File: src/rtl/riscv_mem_stage.sv
// Memory-access stage: drives loads/stores onto the req/gnt/rvalid data bus,
// builds byte enables and lane-replicated store data, extends load data.
module riscv_mem_stage (
  input  logic        clk,
  input  logic        rst,
  input  logic        valid_i,
  input  logic [4:0]  rd_idx_i,
  input  logic        rd_we_i,
  input  logic [31:0] alu_result_i,
  input  logic [31:0] store_data_i,
  input  logic        mem_re_i,
  input  logic        mem_we_i,
  input  logic [2:0]  funct3_i,
  output logic        dmem_req_o,
  output logic        dmem_we_o,
  output logic [31:0] dmem_addr_o,
  output logic [3:0]  dmem_be_o,
  output logic [31:0] dmem_wdata_o,
  input  logic        dmem_gnt_i,
  input  logic        dmem_rvalid_i,
  input  logic [31:0] dmem_rdata_i,
  output logic        stall_o,
  output logic        misalign_o,
  output logic [4:0]  rd_idx_o,
  output logic        rd_we_o,
  output logic [31:0] rd_wdata_o,
  output logic [31:0] data_addr_o,
  output logic        data_we_o,
  output logic        data_re_o,
  output logic [1:0]  state_o
);

  typedef enum logic [1:0] {S_IDLE = 2'd0, S_REQ = 2'd1, S_RESP = 2'd2} state_t;

  state_t      state;
  logic        mem_op, is_byte, is_half, misalign, aligned_op;
  logic        granted, complete, out_valid;
  logic [7:0]  byte_sel;
  logic [15:0] half_sel;
  logic [31:0] load_ext;

  assign mem_op     = valid_i & (mem_re_i | mem_we_i);
  assign is_byte    = (funct3_i[1:0] == 2'b00);
  assign is_half    = (funct3_i[1:0] == 2'b01);
  assign misalign   = mem_op & ((is_half & alu_result_i[0]) |
                                (!is_byte && !is_half && alu_result_i[1:0] != 2'b00));
  assign aligned_op = mem_op & ~misalign;

  // Handshake: a request is accepted in the cycle dmem_req_o & dmem_gnt_i; while
  // waiting for gnt every request field stays stable. Read data arrives only
  // with dmem_rvalid_i in a later cycle, and is only honoured in S_RESP.
  assign dmem_req_o = !rst && ((state == S_IDLE && aligned_op) || state == S_REQ);
  assign granted    = dmem_req_o & dmem_gnt_i;
  assign complete   = !rst && ((granted && mem_we_i) || (state == S_RESP && dmem_rvalid_i));
  assign stall_o    = !rst && ((state == S_IDLE && aligned_op) || state != S_IDLE) && !complete;
  assign misalign_o = !rst && state == S_IDLE && misalign;

  assign out_valid  = (valid_i && !mem_re_i && !mem_we_i) || complete;
  assign rd_we_o    = !rst && out_valid && rd_we_i;
  assign data_we_o  = complete && mem_we_i;
  assign data_re_o  = complete && mem_re_i;
  assign rd_idx_o   = rd_idx_i;
  assign data_addr_o = alu_result_i;
  assign rd_wdata_o = mem_re_i ? load_ext : alu_result_i;

  assign dmem_we_o   = mem_we_i;
  assign dmem_addr_o = {alu_result_i[31:2], 2'b00};
  assign state_o     = state;

  always_comb begin
    dmem_be_o    = 4'b1111;
    dmem_wdata_o = store_data_i;
    if (mem_we_i) begin
      if (is_byte) begin
        dmem_be_o    = 4'b0001 << alu_result_i[1:0];
        dmem_wdata_o = {4{store_data_i[7:0]}};
      end else if (is_half) begin
        dmem_be_o    = alu_result_i[1] ? 4'b1100 : 4'b0011;
        dmem_wdata_o = {2{store_data_i[15:0]}};
      end
    end
  end

  always_comb begin
    case (alu_result_i[1:0])
      2'd0:    byte_sel = dmem_rdata_i[7:0];
      2'd1:    byte_sel = dmem_rdata_i[15:8];
      2'd2:    byte_sel = dmem_rdata_i[23:16];
      default: byte_sel = dmem_rdata_i[31:24];
    endcase
    half_sel = alu_result_i[1] ? dmem_rdata_i[31:16] : dmem_rdata_i[15:0];
    case (funct3_i)
      3'b000:  load_ext = {{24{byte_sel[7]}}, byte_sel};
      3'b100:  load_ext = {24'd0, byte_sel};
      3'b001:  load_ext = {{16{half_sel[15]}}, half_sel};
      3'b101:  load_ext = {16'd0, half_sel};
      default: load_ext = dmem_rdata_i;
    endcase
  end

  always_ff @(posedge clk or posedge rst) begin
    if (rst) begin
      state <= S_IDLE;
    end else begin
      case (state)
        S_IDLE:
          if (aligned_op)
            state <= dmem_gnt_i ? (mem_we_i ? S_IDLE : S_RESP) : S_REQ;
        S_REQ:
          if (dmem_gnt_i)
            state <= mem_we_i ? S_IDLE : S_RESP;
        S_RESP:
          if (dmem_rvalid_i)
            state <= S_IDLE;
        default: state <= S_IDLE;
      endcase
    end
  end

endmodule
File: config.mk
export PLATFORM = asap7
export DESIGN_NAME = riscv_mem_stage
export DESIGN_NICKNAME = d
export VERILOG_FILES = /design/src/rtl/riscv_mem_stage.sv
export SDC_FILE = /design/constraint.sdc
export NUM_CORES = 1
export LEC_CHECK = 0
export BUFFER_PORTS_ARGS = -buffer_cell BUFx2_ASAP7_75t_R
export CAP_MARGIN = 20
export CORE_MARGIN = 2
export CORE_UTILIZATION = 41
export CORNER = WC
export CTS_CLUSTER_SIZE = 24
export DETAILED_ROUTE_END_ITERATION = 12
export PLACE_DENSITY = 0.85
export SLEW_MARGIN = 0
export SYNTH_ARGS = -nofsm -noshare
export SYNTH_HDL_FRONTEND = slang
export SYNTH_SLANG_ARGS = --single-unit
File: constraint.sdc
# times in ps, capacitances in fF
create_clock -name clk -period 438 [get_ports clk]
set_input_delay 65.7 -clock clk [delete_from_list [all_inputs] [get_ports clk]]
set_output_delay 65.7 -clock clk [all_outputs]
set_load 2 [all_outputs]
==> results of run 1 <==
-- final timing paths --
kind / endpoint / slack [ps] / cells after the start
worst max-delay path: dmem_wdata_o[26] / 12 / 7
worst min-delay path: state_o[0] / 40 / 2
worst max register to register: state_o[1] / 157 / 4
worst min register to register: state_o[1] / 126 / 2
max in group asynchronous: state_o[1] / 379 / 2
min in group clk: state_o[1] / 68 / 3
-- layout make-up --
cell class	count	share of cell area, %
inverters	12	1.16
well taps	68	4.03
clock buffers	3	0.444
multi-input cells	250	53.0
flip-flops and latches	2	1.54
repair buffers	262	39.5
tie cells	4	0.355
-- where the power goes --
group          total (mW)  internal [mW]  switching, mW
Combinational       0.109         0.0562         0.0524
Clock             0.00734        0.00531        0.00203
Sequential        0.00357        0.00323       0.000340
-- per-stage QoR --
stage | util [%] | total power [mW] | hold WS [ps] | instances | setup slack, ps
after global routing | 57.7 | 0.126 | 38.3 | 601 | 2.71
after floorplan | - | 0.0765 | 52.1 | 378 | 68.9
final | 57.7 | 0.120 | 39.7 | 601 | 11.9
after detailed placement | 57.5 | 0.113 | 87.7 | 598 | 12.7
after global placement | 57.5 | 0.112 | 86.5 | 598 | 17.2
after CTS | 57.7 | 0.121 | 39.1 | 601 | 13.1
-- repair_timing --
action / 4_1_cts / 5_1_grt
resized for setup: 0 / 1
setup endpoints to repair: 0 / 3
setup buffers: 0 / 0
-- cells by family (layout without fill, tap and decap cells) --
family / Yosys count / count (layout) / synth area share [%]
and+or+nand+nor: 88 / 88 / 22.0
other: 2 / 4 / 0.243
AOI/OAI and AO/OA: 162 / 162 / 50.6
DFF: 2 / 2 / 2.11
buffers and inverters: 122 / 277 / 25.1
-- routing by layer --
layer  GRT usage (%)  vias up
M1                 -     1602
M2              18.4     2140
M3              19.4      433
M4              4.88      174
M5              6.24        4
M6            0.0684        0
M7                 0        -
-- cells in the mapped netlist (all sizes together), types with 2 or more instances --
master / instances / area (um2)
DFFASRHQN: 2 / 0.758
AND2: 48 / 4.20
NOR2: 2 / 0.175
OR4: 2 / 0.204
AO21: 60 / 5.26
NAND2: 8 / 0.816
AND3: 21 / 1.84
OA21: 41 / 4.18
OR3: 3 / 0.262
INV: 12 / 0.569
OAI21: 4 / 0.467
AO221: 30 / 4.37
OA211: 3 / 0.350
AND4: 2 / 0.204
BUF: 110 / 8.46
AO32: 2 / 0.233
OAI22: 2 / 0.292
OA22: 15 / 2.19
==> metrics.md, run 1 <==
| Metric | Value |
|---|---|
| All-Layer GR Usage | ~10% |
| DRC | 0 |
| Design area | 49.2 um2 |
| Setup crit start | funct3_i[0] |
| Synth Register Bits | 2 |
| CP Launch Type | input port |
| Final hold violation count | 0 |
| # rows | 34 |
| DIE HEIGHT | approximately 13 um |
| Crit path buf inv count | 3 |
| Max Root-Sink Buffers | 2 |
| Clock net sink count | 2 |
| M4 routed WL | 206 um |
| DR top layer | M6 |
| Final period util | a little over nine tenths |
| WP data required | ~370 ps |
| CP Capture Type | primary output |
| Worst-margin pin slew | 157 ps |
| DP HPWL | 1380 um |
| Minimum clock period | 426 ps |
| Dpl cell area | 49.0 um2 |
| Vias per cell | between 7 and 8 |
| Initial Utilization | 42.2% |
| Vias in the first global route | 4,195 |
| Number of fill cells | about 500 |
| Area Overhead vs Synth | 36.9% |
| CTS Buf Count | 3 |
| Final global-route overflow total | 0 |
| Crit Path Class | in -> out |
| Max Clock Freq | approximately 2300 MHz |
| Outcome | finished clean |
| M3 WL | 701 um |
| Reg-to-Reg Start | state_o[0] |
| Maxcap violations | 0 |
| Hold-fix buffers at CTS | 0 |
| Largest register FFs | 2 |
| Register area | 0.758 um2 |
| Crit-path leading delay family | buffers and inverters |
| Die width | 13.4 um |
| Number of I/O pins | 258 |
| YS warnings | 1 |
| Most used cell, CP | BUFx2 |
| Routed M2 length | 483 um |
| Register area share after synthesis | 2.11% |
| Worst-path cell chain | BUFx2 -> BUFx2 -> AND2x2 -> AO21x1 -> AND2x2 -> AO21x1 -> BUFx2 |
| Pins Over Slew Limit | 0 |
| RSZ-0062 raised after global routing | false |
| Pre-antenna DRT Iters | 4 |
| Most frequent cells in the layout | BUFx2, AO21x1, AND2x2 |
| Antenna-violating nets left | 0 |
| Multi-input logic area | 26.1 um2 |
| Clk_skew | 1.28 ps |
| VDD IR max | 0.602 mV |
| Largest stage delay on the critical path | 65 ps |
| Most common cell after layout, fill and taps aside | BUFx2 |
| Critical-path maximum fanout | 14 |
| Prevailing post-synth register cell | DFFASRHQNx1 |
| GPL Wtd Cong | 0.579 |
| Worst path slowest cell | BUFx2 |
| Worst rel slew slack | 50.8% |
| P_leak | 579 nW |
| Post-Syn Area per Cell | 0.0956 um2 |
| Synth async-reset ratio | 100% |
| Share of post-route cells with drive strength above 1 | 71.5% |
| Cell variety after synth | 33 |
| Pin count of the biggest net entering global routing | 32 |
| Diodes inserted | 0 |
| Clock root buffer | BUFx2 |
| Initial drt markers | 90 |
| Total core area | roughly 85 um2 |
| Number of I/O port buffers | about 250 |
| WL final | 1580 um |
| Pwr/cell area | 2440 mW/mm2 |
| Htree depth | 1 |
| Worst min path class | in -> async |
| Die Area | 179 um2 |
| Worst Path Arrival | around 360 ps |
| First-pass GRT wire length | 2330 um |
| Skew-Pair Late Insertion Delay | about 46 ps |
| Mapped Cells | 376 |
| TNS Setup | 0 ps |
| Setup violators final | 0 |
| Fin nets | around 650 |
| Mapped Area | 36.0 um2 |
| Detailed-route via count | between 4k and 5k |
| Worst-path clk slew | approximately 10 ps |
| CTS tree | built |
| Routed length per instance | 2.63 um |
No activity file was read; power rests on OpenSTA's default activity.
==> run 2: changes to the inputs <==
MAX_ROUTING_LAYER = M5   (was unset)
==> metrics.md, run 2 (synthesis gave the netlist of run 1 again) <==
| Metric | Value |
|---|---|
| Number of I/O port buffers | 245 |
| Worst-path clk slew | 11 ps |
| Most frequent cells in the layout | BUFx2, AO21x1, AND2x2 |
| Crit-path leading delay family | buffers and inverters |
| Clk_skew | 1.29 ps |
| Pins Over Slew Limit | 0 |
| Clock root buffer | BUFx2 |
| Setup violators final | 0 |
| Grt M3 use | a little under a fifth |
| Most common cell after layout, fill and taps aside | BUFx2 |
| Worst rel slew slack | 50.8% |
| P_leak | 579 nW |
| Number of fill cells | 494 |
| Resize count post-CTS | 0 |
| Sw frac | 45.6% |
| Diodes inserted | 0 |
| Hold-fix buffers at CTS | 0 |
| Crit Path Class | in -> out |
| CP Capture Type | primary output |
| Clock power share | 6.2% |
| Gr busiest metal | M3 |
| Finished Layout Cells | 601 |
| Pwr/cell area | 2440 mW/mm2 |
| M4 Use GR | 5.54% |
| Cells on worst reg2reg path | 4 |
| Initial Utilization | 42.2% |
| Max Root-Sink Buffers | 2 |
| All-Layer GR Usage | 12.9% |
| Die Area | 179 um2 |
| Share of post-route cells with drive strength above 1 | 71.5% |
| DIE HEIGHT | 13.4 um |
| Number of I/O pins | 258 |
| Outcome | finished clean |
| Pin count of the biggest net entering global routing | 32 |
| DP HPWL | 1370 um |
| CP Depth | 7 |
| WP data required | 372 ps |
| Worst Path Arrival | about 360 ps |
| Detailed-route via count | 4,315 |
| Final period util | 96.7% |
| Max Clock Freq | 2360 MHz |
| CTS tree | built |
| Area Overhead vs Synth | 36.9% |
| Vias in the first global route | between 4k and 5k |
| Minimum clock period | between 400 and 500 ps |
| Routed length per instance | 2.62 um |
| Antenna-violating nets left | 0 |
| Die width | around 13 um |
| Post-CTS setup buffers | 0 |
| Placed cells | 598 |
| Worst-path cell chain | BUFx2 -> BUFx2 -> AND2x2 -> AO21x1 -> AND2x2 -> AO21x1 -> BUFx2 |
| Comb pwr share | 90.8% |
| Int Power | 0.0647 mW |
| Reg power frac | 3.0% |
| CTS Buf Count | 3 |
| RSZ-0062 raised after global routing | false |
| Largest register FFs | 2 |
| Final global-route overflow total | 0 |
| Final hold violation count | 0 |
| Crit path buf inv count | 3 |
| Clock net sink count | 2 |
| Total core area | ~85 um2 |
| # rows | 34 |
| Pre-antenna DRT Iters | 5 |
| CP Launch Type | input port |
| Global routing M2 resource utilization | 17.8% |
| DRC | 0 |
| Worst min path class | in -> async |
| Skew-Pair Late Insertion Delay | 47 ps |
| Htree depth | 1 |
| Vias per cell | 7.18 |
| Maxcap violations | 0 |
| Fin nets | 647 |
| First-pass GRT wire length | roughly 2300 um |
| Initial drt markers | 142 |
| Worst-margin pin slew | 157 ps |
| Critical-path maximum fanout | 14 |
| Largest stage delay on the critical path | 64 ps |
| Psw | approximately 0.055 mW |
| GPL Wtd Cong | roughly 0.62 |
| Most used cell, CP | BUFx2 |
| Worst path slowest cell | BUFx2 |
| TNS Setup | 0 ps |
| WL final | 1580 um |
| VDD IR max | 0.646 mV |
[run 2: cell counts in the layout (fill, tap and decap cells not counted)]
Identical to the previous run, type by type.
[run 2: routing by layer]
layer | wire length [um] | share of wire (%)
M7 | 0 | 0
M6 | 0 | 0
M5 | 208 | 13
M4 | 230 | 15
M3 | 675 | 43
M2 | 460 | 29
[run 2: worst paths after layout]
| path | from | endpoint | slack [ps] |
|---|---|---|---|
| max | funct3_i[0] | dmem_wdata_o[26] | 14 |
| min in group clk | dmem_rvalid_i | state_o[1] | 67 |
| min | rst | state_o[0] | 39 |
| min reg2reg | state_o[1] | state_o[1] | 124 |
| max in group asynchronous | rst | state_o[1] | 380 |
| max reg2reg | state_o[0] | state_o[0] | 156 |
[run 2: power by group through the flow]
stage / clock (mW) / sequential, mW / combinational [mW]
after floorplan: 0 / 0.00351 / 0.0730
after global placement: 0 / 0.00357 / 0.109
after detailed placement: 0 / 0.00360 / 0.110
after CTS: 0.00754 / 0.00356 / 0.110
after global routing: 0.00814 / 0.00358 / 0.114
final: 0.00748 / 0.00356 / 0.109
[run 2: worst register-to-register path: stages, from the launching register on]
cell,delay (ps)
DFFASRHQNx1,110
INVx2,24
AO31x2,45
BUFx2,32
AND3x1,39
[run 2: cell type report]
| cell class | count | area [um2] | area share [%] |
|---|---|---|---|
| flip-flops and latches | 2 | 0.758 | 1.54 |
| repair buffers | 262 | 19.4 | 39.5 |
| clock buffers | 3 | 0.219 | 0.444 |
| inverters | 12 | 0.569 | 1.16 |
| well taps | 68 | 1.98 | 4.03 |
| tie cells | 4 | 0.175 | 0.355 |
| multi-input cells | 250 | 26.1 | 53.0 |
[run 2: per-stage QoR]
step           hold WS (ps)  setup WS (ps)  cell area, um2  utilization (%)  total power [mW]
2_1_floorplan          52.1           68.9            36.0                -            0.0765
3_3_place_gp           86.5           17.1            49.0             57.5             0.112
3_5_place_dp           87.0           10.6            49.0             57.5             0.113
4_1_cts                37.6           11.2            49.2             57.7             0.121
5_1_grt                37.4           4.59            49.2             57.7             0.126
6_report               38.5           14.4            49.2             57.7             0.120
==> run 3: changes to the inputs <==
CTS_BUF_LIST = BUFx16f_ASAP7_75t_R   (was unset)
RECOVER_POWER = 25   (was unset)
==> metrics.md, run 3 (synthesis gave the netlist of run 1 again) <==
| Metric | Value |
|---|---|
| Outcome | finished clean |
| Crit path buf inv count | 3 |
| P_leak | 597 nW |
| Worst-path clk slew | between 8 and 9 ps |
| TNS Setup | 0 ps |
| Largest register FFs | 2 |
| Initial drt markers | 128 |
| GPL Wtd Cong | 0.620 |
| Worst-path cell chain | BUFx2 -> BUFx2 -> AND2x2 -> AO21x1 -> AND2x2 -> AO21x1 -> BUFx2 |
| Most used cell, CP | BUFx2 |
| Worst min path class | in -> async |
| Grt M3 use | 18.6% |
| Setup crit start | funct3_i[0] |
| RSZ-0062 raised after global routing | false |
| Gr busiest metal | M3 |
| CP Capture Type | primary output |
| Worst Path Arrival | 357 ps |
| Detailed-route via count | 4,332 |
| Vias in the first global route | roughly 4.2k |
| Crit Path Class | in -> out |
| Pre-antenna DRT Iters | 5 |
| # rows | 34 |
| Number of fill cells | 490 |
| M4 routed WL | 235 um |
| Area Overhead vs Synth | 39.0% |
| Register area | 0.758 um2 |
| Share of post-route cells with drive strength above 1 | 71.5% |
| Die width | 13.4 um |
| Pin count of the biggest net entering global routing | 32 |
| Most common cell after layout, fill and taps aside | BUFx2 |
| Number of I/O pins | 258 |
| First-pass GRT wire length | 2300 um |
| Worst-margin pin slew | about 160 ps |
| Vias per cell | 7.21 |
| Skew-Pair Late Insertion Delay | about 46 ps |
| Post-CTS setup buffers | 0 |
| Critical-path maximum fanout | 14 |
| Clk_skew | approximately 0.74 ps |
| DIE HEIGHT | 13.4 um |
| Max Clock Freq | around 2400 MHz |
| Clock root buffer | BUFx16f |
| Final period util | 96.6% |
| Setup violators final | 0 |
| Pins Over Slew Limit | 0 |
| WP data required | roughly 370 ps |
| Hold-fix buffers at CTS | 0 |
| Number of I/O port buffers | ~250 |
| M3 WL | 678 um |
| Antenna-violating nets left | 0 |
| WL final | roughly 1600 um |
| Diodes inserted | 0 |
| Die Area | 179 um2 |
| Pwr/cell area | 3100 mW/mm2 |
| Fin nets | 647 |
| M4 Use GR | 5.52% |
| Htree depth | 1 |
| Initial Utilization | 42.2% |
| Crit-path leading delay family | buffers and inverters |
| Multi-input logic area | ~26 um2 |
| VDD IR max | between 0.9 and 1 mV |
| Final hold violation count | 0 |
| DP HPWL | 1370 um |
| Total core area | 85.3 um2 |
| Routed length per instance | 2.63 um |
| CTS Buf Count | 3 |
| Maxcap violations | 0 |
| Worst rel slew slack | 50.0% |
| CTS tree | built |
| DRC | 0 |
| Routed M2 length | 459 um |
| Clock net sink count | 2 |
| All-Layer GR Usage | 12.9% |
| Largest stage delay on the critical path | 65 ps |
| Minimum clock period | 423 ps |
| Final global-route overflow total | 0 |
| Fin util | 58.6% |
| Reg-to-Reg Start | state_o[0] |
| Max Root-Sink Buffers | 2 |
| Global routing M2 resource utilization | between 10% and 20% |
| Worst path slowest cell | BUFx2 |
| Most frequent cells in the layout | BUFx2, AO21x1, AND2x2 |
| CP Launch Type | input port |
[run 3: final timing paths]
kind,to,cells after the start,slack [ps]
setup / recovery,dmem_wdata_o[27],7,15
hold reg to reg,state_o[1],2,126
min in group clk,state_o[1],3,70
max in group asynchronous,state_o[1],2,379
setup reg to reg,state_o[0],4,153
hold / removal,state_o[0],2,40
[run 3: worst reg2reg max path, stage delays in order (launching register included)]
cell and delay, ps:
DFFASRHQNx1 109, INVx2 24, AO31x2 46, BUFx2 33
AND3x1 39
[run 3: cell type report]
type                       count  area share [%]
multi-input combinational    250            52.2
clock buffer                   3            1.93
sequential                     2            1.52
timing repair buffer         262            38.9
tap                           68            3.97
inverter                      12            1.14
tie                            4           0.350
[run 3: per-stage QoR]
stage	worst slack (ps)	instances	cell area, um2	hold slack [ps]	total power, mW
5_1_grt	4.59	601	50.0	42.3	0.161
6_report	14.9	601	50.0	40.2	0.155
3_3_place_gp	17.1	598	49.0	86.5	0.112
2_1_floorplan	68.9	378	36.0	52.1	0.0765
4_1_cts	11.2	601	50.0	39.3	0.156
3_5_place_dp	10.6	598	49.0	87.0	0.113
[run 3: repair_timing]
item                                   4_1_cts  5_1_grt
endpoints found under the hold margin        0        0
gates resized for setup                      0        1
setup endpoints to repair                    0       17
[run 3: power breakdown]
part	internal, mW	switching, mW	total [mW]
combinational	0.0562	0.0524	0.109
sequential	0.00323	0.000333	0.00357
clock	0.0367	0.00515	0.0419
total	0.0962	0.0579	0.155
[run 3: per-layer routing]
layer / part of all wire [%] / vias to the layer above
M1: - / 1602
M2: 29 / 2103
M3: 43 / 448
M4: 15 / 179
M5: 13 / 0
M6: 0 / 0
M7: 0 / -
